==> src/rtl/dcache_pkg.sv <==
// Shared definitions for the direct-mapped write-back data cache:
// address field widths, block width and the controller state encoding.
package dcache_pkg;

   localparam int TAG_W    = 3;
   localparam int INDEX_W  = 3;
   localparam int OFFSET_W = 2;
   localparam int ADDR_W   = TAG_W + INDEX_W + OFFSET_W;
   localparam int BLOCK_W  = 32;

   typedef enum logic [1:0] {
      IDLE      = 2'd0,
      WRITEBACK = 2'd1,
      FETCH     = 2'd2,
      FILL      = 2'd3
   } state_e;

endpackage

==> src/rtl/dcache_array.sv <==
// Line storage for the data cache: valid/dirty/tag/data per line, a hit
// compare against the presented tag, a single-byte store port and a block fill port.
module dcache_array
   import dcache_pkg::*;
#(
   parameter int NUM_LINES = 8,
   parameter int IDX_BITS  = 3,
   parameter int TAG_BITS  = 3,
   parameter int OFF_BITS  = 2,
   parameter int LINE_BITS = 32
) (
   input  logic                 clock,
   input  logic                 reset,
   input  logic [IDX_BITS-1:0]  index,
   input  logic [TAG_BITS-1:0]  tag,
   output logic                 hit,
   output logic                 line_valid,
   output logic                 line_dirty,
   output logic [TAG_BITS-1:0]  line_tag,
   output logic [LINE_BITS-1:0] line_data,
   input  logic                 byte_we,
   input  logic [OFF_BITS-1:0]  byte_offset,
   input  logic [7:0]           byte_data,
   input  logic                 fill_we,
   input  logic [LINE_BITS-1:0] fill_data
);

   logic [NUM_LINES-1:0] valid;
   logic [NUM_LINES-1:0] dirty;
   logic [TAG_BITS-1:0]  tags  [NUM_LINES];
   logic [LINE_BITS-1:0] data  [NUM_LINES];

   assign line_valid = valid[index];
   assign line_dirty = dirty[index];
   assign line_tag   = tags[index];
   assign line_data  = data[index];
   assign hit        = valid[index] && (tags[index] == tag);

   // A fill always wins over a store; the controller never requests both,
   // but a fill leaves the line clean so ordering matters if it ever did.
   always_ff @(posedge clock) begin
      if (reset) begin
         valid <= '0;
         dirty <= '0;
         for (int i = 0; i < NUM_LINES; i++) begin
            tags[i] <= '0;
            data[i] <= '0;
         end
      end else if (fill_we) begin
         data[index]  <= fill_data;
         tags[index]  <= tag;
         valid[index] <= 1'b1;
         dirty[index] <= 1'b0;
      end else if (byte_we) begin
         data[index][{byte_offset, 3'b000} +: 8] <= byte_data;
         dirty[index] <= 1'b1;
      end
   end

endmodule

==> src/rtl/dcache_controller.sv <==
// Direct-mapped write-back data cache controller: hits complete with no stall,
// misses stall the CPU while a dirty victim is written back and the block is fetched.
module dcache_controller
   import dcache_pkg::*;
#(
   parameter int NUM_LINES   = 1 << INDEX_W,
   parameter int BLOCK_BYTES = BLOCK_W / 8
) (
   input  logic                                   CLK,
   input  logic                                   RESET,
   input  logic                                   READ,
   input  logic                                   WRITE,
   input  logic [ADDR_W-1:0]                      ADDRESS,
   input  logic [7:0]                             WRITEDATA,
   output logic [7:0]                             READDATA,
   output logic                                   BUSYWAIT,
   output logic                                   MEM_READ,
   output logic                                   MEM_WRITE,
   output logic [ADDR_W-$clog2(BLOCK_BYTES)-1:0]  MEM_ADDRESS,
   output logic [BLOCK_BYTES*8-1:0]               MEM_WRITEDATA,
   input  logic [BLOCK_BYTES*8-1:0]               MEM_READDATA,
   input  logic                                   MEM_BUSYWAIT
);

   localparam int IDX_BITS  = $clog2(NUM_LINES);
   localparam int OFF_BITS  = $clog2(BLOCK_BYTES);
   localparam int TAG_BITS  = ADDR_W - IDX_BITS - OFF_BITS;
   localparam int LINE_BITS = BLOCK_BYTES * 8;

   localparam logic [1:0] ST_IDLE      = IDLE;
   localparam logic [1:0] ST_WRITEBACK = WRITEBACK;
   localparam logic [1:0] ST_FETCH     = FETCH;
   localparam logic [1:0] ST_FILL      = FILL;

   logic [1:0]           state;
   logic [1:0]           next_state;
   logic [LINE_BITS-1:0] fill_buf;

   logic [TAG_BITS-1:0]  addr_tag;
   logic [IDX_BITS-1:0]  addr_index;
   logic [OFF_BITS-1:0]  addr_offset;

   logic                 hit;
   logic                 line_valid;
   logic                 line_dirty;
   logic [TAG_BITS-1:0]  line_tag;
   logic [LINE_BITS-1:0] line_data;
   logic                 request;
   logic                 byte_we;
   logic                 fill_we;

   assign addr_tag    = ADDRESS[ADDR_W-1 : IDX_BITS+OFF_BITS];
   assign addr_index  = ADDRESS[IDX_BITS+OFF_BITS-1 : OFF_BITS];
   assign addr_offset = ADDRESS[OFF_BITS-1:0];

   assign request = READ || WRITE;

   // A simultaneous load and store is treated as a load, so the store is dropped.
   assign byte_we = (state == ST_IDLE) && WRITE && !READ && hit;
   assign fill_we = (state == ST_FILL);

   dcache_array #(
      .NUM_LINES (NUM_LINES),
      .IDX_BITS  (IDX_BITS),
      .TAG_BITS  (TAG_BITS),
      .OFF_BITS  (OFF_BITS),
      .LINE_BITS (LINE_BITS)
   ) u_array (
      .clock       (CLK),
      .reset       (RESET),
      .index       (addr_index),
      .tag         (addr_tag),
      .hit         (hit),
      .line_valid  (line_valid),
      .line_dirty  (line_dirty),
      .line_tag    (line_tag),
      .line_data   (line_data),
      .byte_we     (byte_we),
      .byte_offset (addr_offset),
      .byte_data   (WRITEDATA),
      .fill_we     (fill_we),
      .fill_data   (fill_buf)
   );

   // The fetched block is latched on the acknowledging edge and written into
   // the line one cycle later in FILL, so the array has a single fill source.
   always_ff @(posedge CLK) begin
      if (RESET) begin
         state    <= ST_IDLE;
         fill_buf <= '0;
      end else begin
         state <= next_state;
         if (state == ST_FETCH && !MEM_BUSYWAIT) begin
            fill_buf <= MEM_READDATA;
         end
      end
   end

   always_comb begin
      next_state = state;
      case (state)
         ST_IDLE: begin
            if (request && !hit) begin
               next_state = (line_valid && line_dirty) ? ST_WRITEBACK : ST_FETCH;
            end
         end
         ST_WRITEBACK: begin
            if (!MEM_BUSYWAIT) begin
               next_state = ST_FETCH;
            end
         end
         ST_FETCH: begin
            if (!MEM_BUSYWAIT) begin
               next_state = ST_FILL;
            end
         end
         ST_FILL: next_state = ST_IDLE;
         default: next_state = ST_IDLE;
      endcase
   end

   // Stall is Mealy only in IDLE (miss detect); every other state stalls outright.
   assign BUSYWAIT = (state != ST_IDLE) || (request && !hit);
   assign READDATA = hit ? line_data[{addr_offset, 3'b000} +: 8] : 8'h00;

   assign MEM_READ      = (state == ST_FETCH);
   assign MEM_WRITE     = (state == ST_WRITEBACK);
   assign MEM_ADDRESS   = (state == ST_WRITEBACK) ? {line_tag, addr_index}
                                                  : ADDRESS[ADDR_W-1:OFF_BITS];
   assign MEM_WRITEDATA = line_data;

endmodule

==> config.mk <==
export PLATFORM = asap7
export DESIGN_NAME = dcache_controller
export DESIGN_NICKNAME = d
export VERILOG_FILES = /design/src/rtl/dcache_pkg.sv /design/src/rtl/dcache_array.sv /design/src/rtl/dcache_controller.sv
export SDC_FILE = /design/constraint.sdc
export NUM_CORES = 1
export LEC_CHECK = 0
export ABC_CLOCK_PERIOD_IN_PS = 340
export BUFFER_PORTS_ARGS = -buffer_cell BUFx3_ASAP7_75t_R
export CORE_MARGIN = 1.2
export CORE_UTILIZATION = 60
export CORNER = BC
export CTS_CLUSTER_SIZE = 25
export DETAILED_ROUTE_END_ITERATION = 8
export PLACE_DENSITY = 0.81
export SLEW_MARGIN = 20
export SYNTH_ARGS = -nofsm -noshare
export SYNTH_HDL_FRONTEND = slang
export SYNTH_SLANG_ARGS = --single-unit
export TNS_END_PERCENT = 30
==> constraint.sdc <==
# times in ps, capacitances in fF
create_clock -name CLK -period 340 [get_ports CLK]
set_input_delay 17 -clock CLK [delete_from_list [all_inputs] [get_ports CLK]]
set_output_delay 17 -clock CLK [all_outputs]
set_load 1 [all_outputs]
==> flow_summary.ini, run 1 <==
[clock_network]
postCtsSetupRepairBufs = 0
cts_resized = 0
cts.clk_slew.worst_paths_ps = 12
root_buffer = BUFx4
clk_path_buf_depth = 3
cts_buffers = 39
cts.htree.levels = 2
tritoncts = built
clock_sinks = 330
insertion_delay_ps = 75

[final_layout]
fin_cells = 1960
stdcell_area_um2 = 259.7
layout_common_cells = 330 x DFFHQNx1, 192 x BUFx2, 158 x OA22x2
num_antenna_cells = 0
nFillCells = 1673
final_common_cell = DFFHQNx1
seqCellArea_um2 = 96.23
multi_input_area_um2 = 119.1
nNetsFinal = 1840
drive_above_1_share_pct = 46.04
syn2layout_area_growth_pct = 12.82

[floorplan]
die_h_um = 21.99
start_util_pct = 61.59
io_pins = 102
rows = 71
coreArea_um2 = 373.7
die-area_um2 = 483.4
die_w_um = 21.99

[synth]
synthArstFlopShare_pct = 0
syn_avg_cell_area_um2 = 0.1461
synthesis.area_um2 = 230.2
yosys-top-cells-area = DFFHQNx1 42%, OA22x2 10%, AOI22x1 8.1%
yosys.area_share.simple_pct = 17.60
yosysTopAreaCellShare_pct = 41.81
synthCells = 1575
synth_compound_area_share_pct = 33.80
syn_nets = 1628
synth_xor_area_share_pct = 0.2090
synth_adder_area_share_pct = 0
seq_area_frac_synth_pct = 41.81
ys_seq_elements = 330
ys_types = 35
synth_top_area_cell = DFFHQNx1
synth_comb_area_leader = compound AO/OA/AOI/OAI gates
synthFlopType = DFFHQNx1
synth.yosys.warnings = 1

[timing]
slew_viol_final = 0
setup_viol_count_final = 0
finalCriticalPeriod_ps = 319.6
skew_ps = 5.114
worst_slack_ps = 20.35
post-route-period-util_pct = 94.01
hold_viol_final = 0
finalSetupTns_ps = 0
relSlewSlack_pct = 19.41
worstMarginPinSlew_ps = 257.9
rsz0062_at_grt = no
fmax_mhz = 3128

[setup_path]
worstSetupEndpoint = READDATA[5]
reg2reg_from = u_array.tags[4][0]
worstSetupPathType = reg -> out
cp_max_fo = 8
endpoint_kind = output port
startpoint_type = register
worstPathCellList = NAND2x1 > AO33x2 > OR3x1 > XOR2x2 > OR2x2 > NOR3x1 > OA21x2 > BUFx3
cp_slowest_cell = DFFHQNx1
ff2ff_setup_slack_ps = 56
ff2ff_path_depth = 7
path_buf_inv = 1
worst-path-stages = 8
cpPeakStageDelay_ps = 43
crit_path_start = u_array.tags[4][0]
crit_arrival_ps = 303
critical-path-top-delay-family = simple AND/OR/NAND/NOR gates
reg2reg_to = u_array.data[7][24]
crit_required_ps = 323

[placed_design]
io_buffers = 101
dp.cells = 1711
dp_hpwl_mm = 3.781
dp_slack_ps = 38.95
gp_congestion = 0.5998
dpl_cell_area_um2 = 236.7

[route]
ant_nets = 0
totalWireLength_mm = 6.013
vias = 17279
drt_pass1_iterations = 4
viasPerCell = 8.816
post-route-drc-count = 0
drt_iter0_markers = 468
post_drt_wl_per_cell_um = 3.068

[flow_run]
drv_cap = 0

[min_path]
hp-class = in -> reg
holdPathStages = 4

[power]
power_density_mw_per_mm2 = 13960
leakagePower_nw = 169.9
ir_worst_vdd_mv = 4.022

[global_route]
grt_overflow = 0
grt_pass1_wl_mm = 8.904
grt_usage_pct = 14.60
grt_pass1_vias = 15362
grt_start_max_net_pins = 90

[run_status]
status = finished clean
-- layer usage --
layer	GRT usage, %	vias to the layer above	wire (um)
M1	-	6168	-
M2	33.80	9488	2049
M3	30.02	1459	2956
M4	3.996	164	844
M5	3.164	0	163
M6	0	0	0
M7	0	-	0
-- worst min path at each step --
stage	startpoint	slack, ps	end
2_1_floorplan	MEM_BUSYWAIT	26	state[0]
6_report	WRITEDATA[2]	3	u_array.data[6][18]
5_1_grt	WRITEDATA[2]	0.4	u_array.data[1][18]
3_5_place_dp	u_array.valid[2]	38	u_array.valid[2]
4_1_cts	WRITEDATA[2]	1	u_array.data[1][18]
3_3_place_gp	u_array.valid[3]	38	u_array.valid[3]
-- cells in the mapped netlist, types with 10 or more instances --
| cell type | instances |
|---|---|
| AND3x1 | 14 |
| AO21x1 | 21 |
| AOI21x1 | 24 |
| AOI22x1 | 128 |
| BUFx2 | 140 |
| BUFx3 | 10 |
| DFFHQNx1 | 330 |
| INVx1 | 62 |
| NAND2x1 | 88 |
| NOR2x1 | 130 |
| OA211x2 | 80 |
| OA21x2 | 10 |
| OA22x2 | 158 |
| OAI21x1 | 13 |
| OAI22x1 | 113 |
| OR2x2 | 148 |
| OR3x1 | 30 |
| OR4x1 | 20 |
-- area by class of cell --
| type | count | area share (%) |
|---|---|---|
| Tap cell | 142 | 1.595 |
| Timing Repair Buffer | 328 | 10.49 |
| Inverter | 65 | 1.134 |
| Sequential cell | 330 | 37.06 |
| Multi-Input combinational cell | 1023 | 45.85 |
| Clock inverter | 4 | 0.1123 |
| Clock buffer | 68 | 3.762 |
-- per-stage QoR --
stage	utilization (%)	hold WS, ps	total power [mW]
5_1_grt	69.49	0.4201	3.686
6_report	69.49	2.893	3.626
3_5_place_dp	63.35	38.25	2.308
4_1_cts	69.49	1.241	3.593
2_1_floorplan	-	25.68	2.191
3_3_place_gp	63.35	37.68	2.305
-- what timing repair did --
action	CTS	global route
hold buffers	177	0
endpoints found under the hold margin	323	0
endpoints found under the setup margin	0	0
-- kinds of logic after synthesis --
family / Yosys count
AOI/OAI and AO/OA: 567
xor gates and xnor gates: 3
buffers and inverters: 222
DFF: 330
and+or+nand+nor: 453
-- worst register-to-register path, stage by stage (launching register included) --
cell and delay, ps:
DFFHQNx1 43, NAND2x1 8, AO33x2 31, OR3x1 25, XOR2x2 27, OR4x2 56, AO21x1 56, AOI22x1 23
-- state kept, by name, indices dropped and copies added (netlist names) --
signal         flops
fill_buf          32
u_array.valid      8
state              2
u_array.dirty      8
u_array.data     256
u_array.tags      24
-- power breakdown --
group	internal, mW	switching, mW	leakage [nW]
clock	0.708	0.552	8.33
combinational	0.297	0.379	107
sequential	1.62	0.0698	54.4
Power figures use the tool's default switching activity.
==> run 2, diff against run 1 <==
- CORE_ASPECT_RATIO: default -> 0.8
==> flow_summary.ini, run 2 (synthesis results as in run 1) <==
[route]
wl_m2_mm = 2.042
viasPerCell = 9.030
vias = 16732
highest_layer = M5
drt_pass1_iterations = 4
ant_nets = 0
routed-wl-m3_mm = 2.638
totalWireLength_mm = 5.678
routed-wl-m4_um = 887
post-route-drc-count = 0
drt_iter0_markers = 520
post_drt_wl_per_cell_um = 3.064

[final_layout]
drive_above_1_share_pct = 43.13
layout_common_cells = 330 x DFFHQNx1, 158 x OA22x2, 148 x OR2x2
regMostFlops = u_array.data
largest_reg_flops = 256
top_regs = u_array.data x256, fill_buf x32, u_array.tags x24
final_common_cell = DFFHQNx1
num_antenna_cells = 0
syn2layout_area_growth_pct = 9.876
nNetsFinal = 1767

[clock_network]
cts.clk_slew.worst_paths_ps = 15
insertion_delay_ps = 68
root_buffer = BUFx8
tritoncts = built
postCtsSetupRepairBufs = 0
clock_sinks = 330
clk_path_buf_depth = 3
cts_buffers = 18
cts.htree.levels = 1

[floorplan]
die_w_um = 24.30
io_pins = 102
start_util_pct = 61.06
die_h_um = 19.92
coreArea_um2 = 377.0
die-area_um2 = 484.0
rows = 64

[placed_design]
dp_hpwl_mm = 3.745
io_buffers = 101
gp_congestion = 0.5898

[timing]
hold_viol_final = 0
rsz0062_at_grt = no
slew_viol_final = 0
finalCriticalPeriod_ps = 317.6
post-route-period-util_pct = 93.41
skew_ps = 7.089
fmax_mhz = 3149
worstMarginPinSlew_ps = 310.4
setup_viol_count_final = 0
relSlewSlack_pct = 3.005
finalSetupTns_ps = 0

[power]
power_density_mw_per_mm2 = 13620
ir_worst_vdd_mv = 9.512
leakagePower_nw = 166.4
p_total_mw = 3.446

[setup_path]
crit_arrival_ps = 301
endpoint_kind = output port
worst-path-stages = 8
worstPathCellList = NAND2x1 > AO33x2 > OR3x1 > XOR2x2 > OR2x2 > NOR3x1 > OA21x2 > BUFx3
reg2reg_from = u_array.tags[4][0]
crit_path_start = u_array.tags[2][1]
path_buf_inv = 1
critical-path-top-delay-family = simple AND/OR/NAND/NOR gates
ff2ff_setup_slack_ps = 53
startpoint_type = register
worstSetupPathType = reg -> out
ff2ff_path_depth = 7
cp_slowest_cell = DFFHQNx1
cpPeakStageDelay_ps = 44
crit_required_ps = 323
cp_max_fo = 8

[min_path]
hp-class = in -> reg
holdPathStages = 5
hp-start = WRITE

[global_route]
grt_usage_pct = 13.76
grt_overflow = 0
grt_start_max_net_pins = 123
grt_pass1_wl_mm = 8.425
grt_pass1_vias = 14600

[flow_run]
drv_cap = 0

[run_status]
status = finished clean
## run 2: cell count changes in the layout (fill, tap and decap cells not counted), sizes merged
cell     before  now
CKINVDC       0    1
INV          69   68
BUF         396  303
## run 2: metrics by stage
stage | util [%] | hold slack [ps] | area (um^2) | worst slack (ps) | instances
CTS | 67.09 | 0.1395 | 252.9 | 25.01 | 1853
finish | 67.09 | 3.114 | 252.9 | 22.41 | 1853
global route | 67.09 | 0.8222 | 252.9 | 16.11 | 1853
floorplan | - | 25.68 | 230.2 | 84.99 | 1575
global placement | 62.71 | 36.12 | 236.4 | 41.38 | 1700
detailed placement | 62.71 | 36.42 | 236.4 | 40.58 | 1700
## run 2: timing repair
item | 4_1_cts | 5_1_grt
endpoints found under the hold margin | 289 | 0
resized for setup | 0 | 0
hold buffers | 122 | 0
## run 2: power breakdown
group	total, mW	internal (mW)	switching, mW
sequential	1.68	1.62	0.0646
combinational	0.650	0.285	0.366
clock	1.12	0.583	0.532
## run 2: path summary, 6_finish.rpt
| check | end |
|---|---|
| setup / recovery | READDATA[4] |
| hold / removal | state[1] |
| setup reg to reg | u_array.data[1][6] |
| hold reg to reg | u_array.valid[2] |
## run 2: layer usage
layer	track usage (%)	vias up
M2	33.94	9199
M5	1.636	0
M1	-	6002
M7	0	-
M6	0	0
M3	26.50	1430
M4	4.943	101
## run 2: worst min-delay path, cell delays in order
cell    delay, ps
BUFx3          10
OR2x2          16
BUFx2          13
AND4x1         11
OA21x2         16
## run 2: final cells by class
| type | count | area, um^2 |
|---|---|---|
| inverter | 65 | 2.945 |
| clock buffer | 27 | 7.013 |
| tap | 128 | 3.732 |
| multi-input combinational | 1023 | 119.1 |
| fill | 1708 | 124.1 |
| clock inverter | 4 | 0.5978 |
| timing repair buffer | 276 | 23.33 |
| sequential | 330 | 96.23 |
==> run 3, diff against run 2 <==
- HOLD_SLACK_MARGIN: default -> 10.0
==> flow_summary.ini, run 3 (synthesis results as in run 1) <==
[clock_network]
clock_sinks = 330
cts_resized = 0
hold_buffers = 180
postCtsSetupRepairBufs = 0
insertion_delay_ps = 69
cts_buffers = 18
clk_path_buf_depth = 3
root_buffer = BUFx8
tritoncts = built
cts.clk_slew.worst_paths_ps = 16
cts.htree.levels = 1

[setup_path]
crit_arrival_ps = 301
endpoint_kind = output port
startpoint_type = register
worstSetupPathType = reg -> out
cp_slowest_cell = DFFHQNx1
reg2reg_from = u_array.tags[4][0]
cpPeakStageDelay_ps = 44
ff2ff_setup_slack_ps = 52
ff2ff_path_depth = 7
reg2reg_to = u_array.data[1][6]
worstPathCellList = NAND2x1 > AO33x2 > OR3x1 > XOR2x2 > OR2x2 > NOR3x1 > OA21x2 > BUFx3
crit_required_ps = 323
cp_max_fo = 8

[flow_run]
drv_cap = 0

[placed_design]
dp_hpwl_mm = 3.745
io_buffers = 101
gp_congestion = 0.5898

[final_layout]
num_antenna_cells = 0
regMostFlops = u_array.data
largest_reg_flops = 256
utilization_pct = 68.23
final_common_cell = DFFHQNx1
syn2layout_area_growth_pct = 11.74
top_regs = u_array.data x256, fill_buf x32, u_array.tags x24
layout_common_cells = 330 x DFFHQNx1, 182 x BUFx2, 158 x OA22x2
drive_above_1_share_pct = 45.01
nNetsFinal = 1826

[floorplan]
die_h_um = 19.92
io_pins = 102
die_w_um = 24.30
start_util_pct = 61.06
coreArea_um2 = 377.0
die-area_um2 = 484.0
rows = 64

[timing]
rsz0062_at_grt = no
fmax_mhz = 3142
whs_ps = 13.15
post-route-period-util_pct = 93.60
relSlewSlack_pct = -2.809
slew_viol_final = 22
skew_ps = 8.170
setup_viol_count_final = 0
finalSetupTns_ps = 0
finalCriticalPeriod_ps = 318.2
hold_viol_final = 0
worstMarginPinSlew_ps = 329.0

[power]
leakagePower_nw = 169.1
ir_worst_vdd_mv = 9.490
power_density_mw_per_mm2 = 13500

[global_route]
grt_overflow = 0
grt_start_max_net_pins = 123
grt_pass1_wl_mm = 8.687
grt_usage_pct = 14.22
grt_pass1_vias = 15004

[route]
drt_pass1_iterations = 4
ant_nets = 0
viasPerCell = 8.985
post_drt_wl_per_cell_um = 3.072
routed-wl-m4_um = 924
post-route-drc-count = 0
drt_iter0_markers = 604
wl_m2_mm = 2.048
routed-wl-m3_mm = 2.767
vias = 17180
totalWireLength_mm = 5.874

[min_path]
hp-start = ADDRESS[4]
holdPathEnd = u_array.dirty[0]
hp-class = in -> reg
holdPathStages = 5

[run_status]
violations = max-slew violations
status = finished, violations left
## run 3: worst max-delay path: cells and delay by family (launching register included)
kind	cells	cell delay, ps
DFF	1	44
xor gates and xnor gates	1	33
AOI/OAI and AO/OA	2	56
buffers and inverters	1	13
and+or+nand+nor	4	81
## run 3: report_power, final
group	total (mW)	leakage [nW]	switching (mW)	internal, mW
logic	0.676	107	0.376	0.300
registers	1.68	54.4	0.0663	1.61
clock network	1.12	7.23	0.533	0.583
total	3.47	169	0.975	2.50
## run 3: area by class of cell
cell class	count	area, um^2
clock inverter	4	0.5978
timing repair buffer	335	27.63
sequential	330	96.23
multi-input combinational	1023	119.1
tap	128	3.732
fill	1658	119.8
inverter	65	2.945
clock buffer	27	7.013
## run 3: metal layers
layer	GRT usage [%]	up-vias	share of wire [%]
M3	28.03	1505	47
M5	1.964	2	2.3
M6	0	0	0
M1	-	6120	-
M7	0	-	0
M4	4.840	118	16
M2	34.32	9435	35
## run 3: worst max-delay path by stage
stage	from	to	slack (ps)
final	u_array.tags[4][0]	READDATA[7]	22
after global routing	u_array.tags[7][1]	READDATA[6]	16
after CTS	u_array.tags[5][1]	READDATA[6]	25
after detailed placement	ADDRESS[2]	u_array.data[4][24]	41
after global placement	ADDRESS[2]	u_array.data[1][6]	41
after floorplan	ADDRESS[2]	u_array.data[0][24]	85
## run 3: metrics by stage
| stage | power [mW] | cell area, um^2 | setup slack, ps | std cells |
|---|---|---|---|---|
| floorplan | 2.191 | 230.2 | 84.99 | 1575 |
| global route | 3.530 | 257.2 | 16.03 | 1912 |
| detailed placement | 2.300 | 236.4 | 40.58 | 1700 |
| finish | 3.473 | 257.2 | 21.76 | 1912 |
| global placement | 2.297 | 236.4 | 41.38 | 1700 |
| CTS | 3.445 | 257.1 | 25.01 | 1911 |
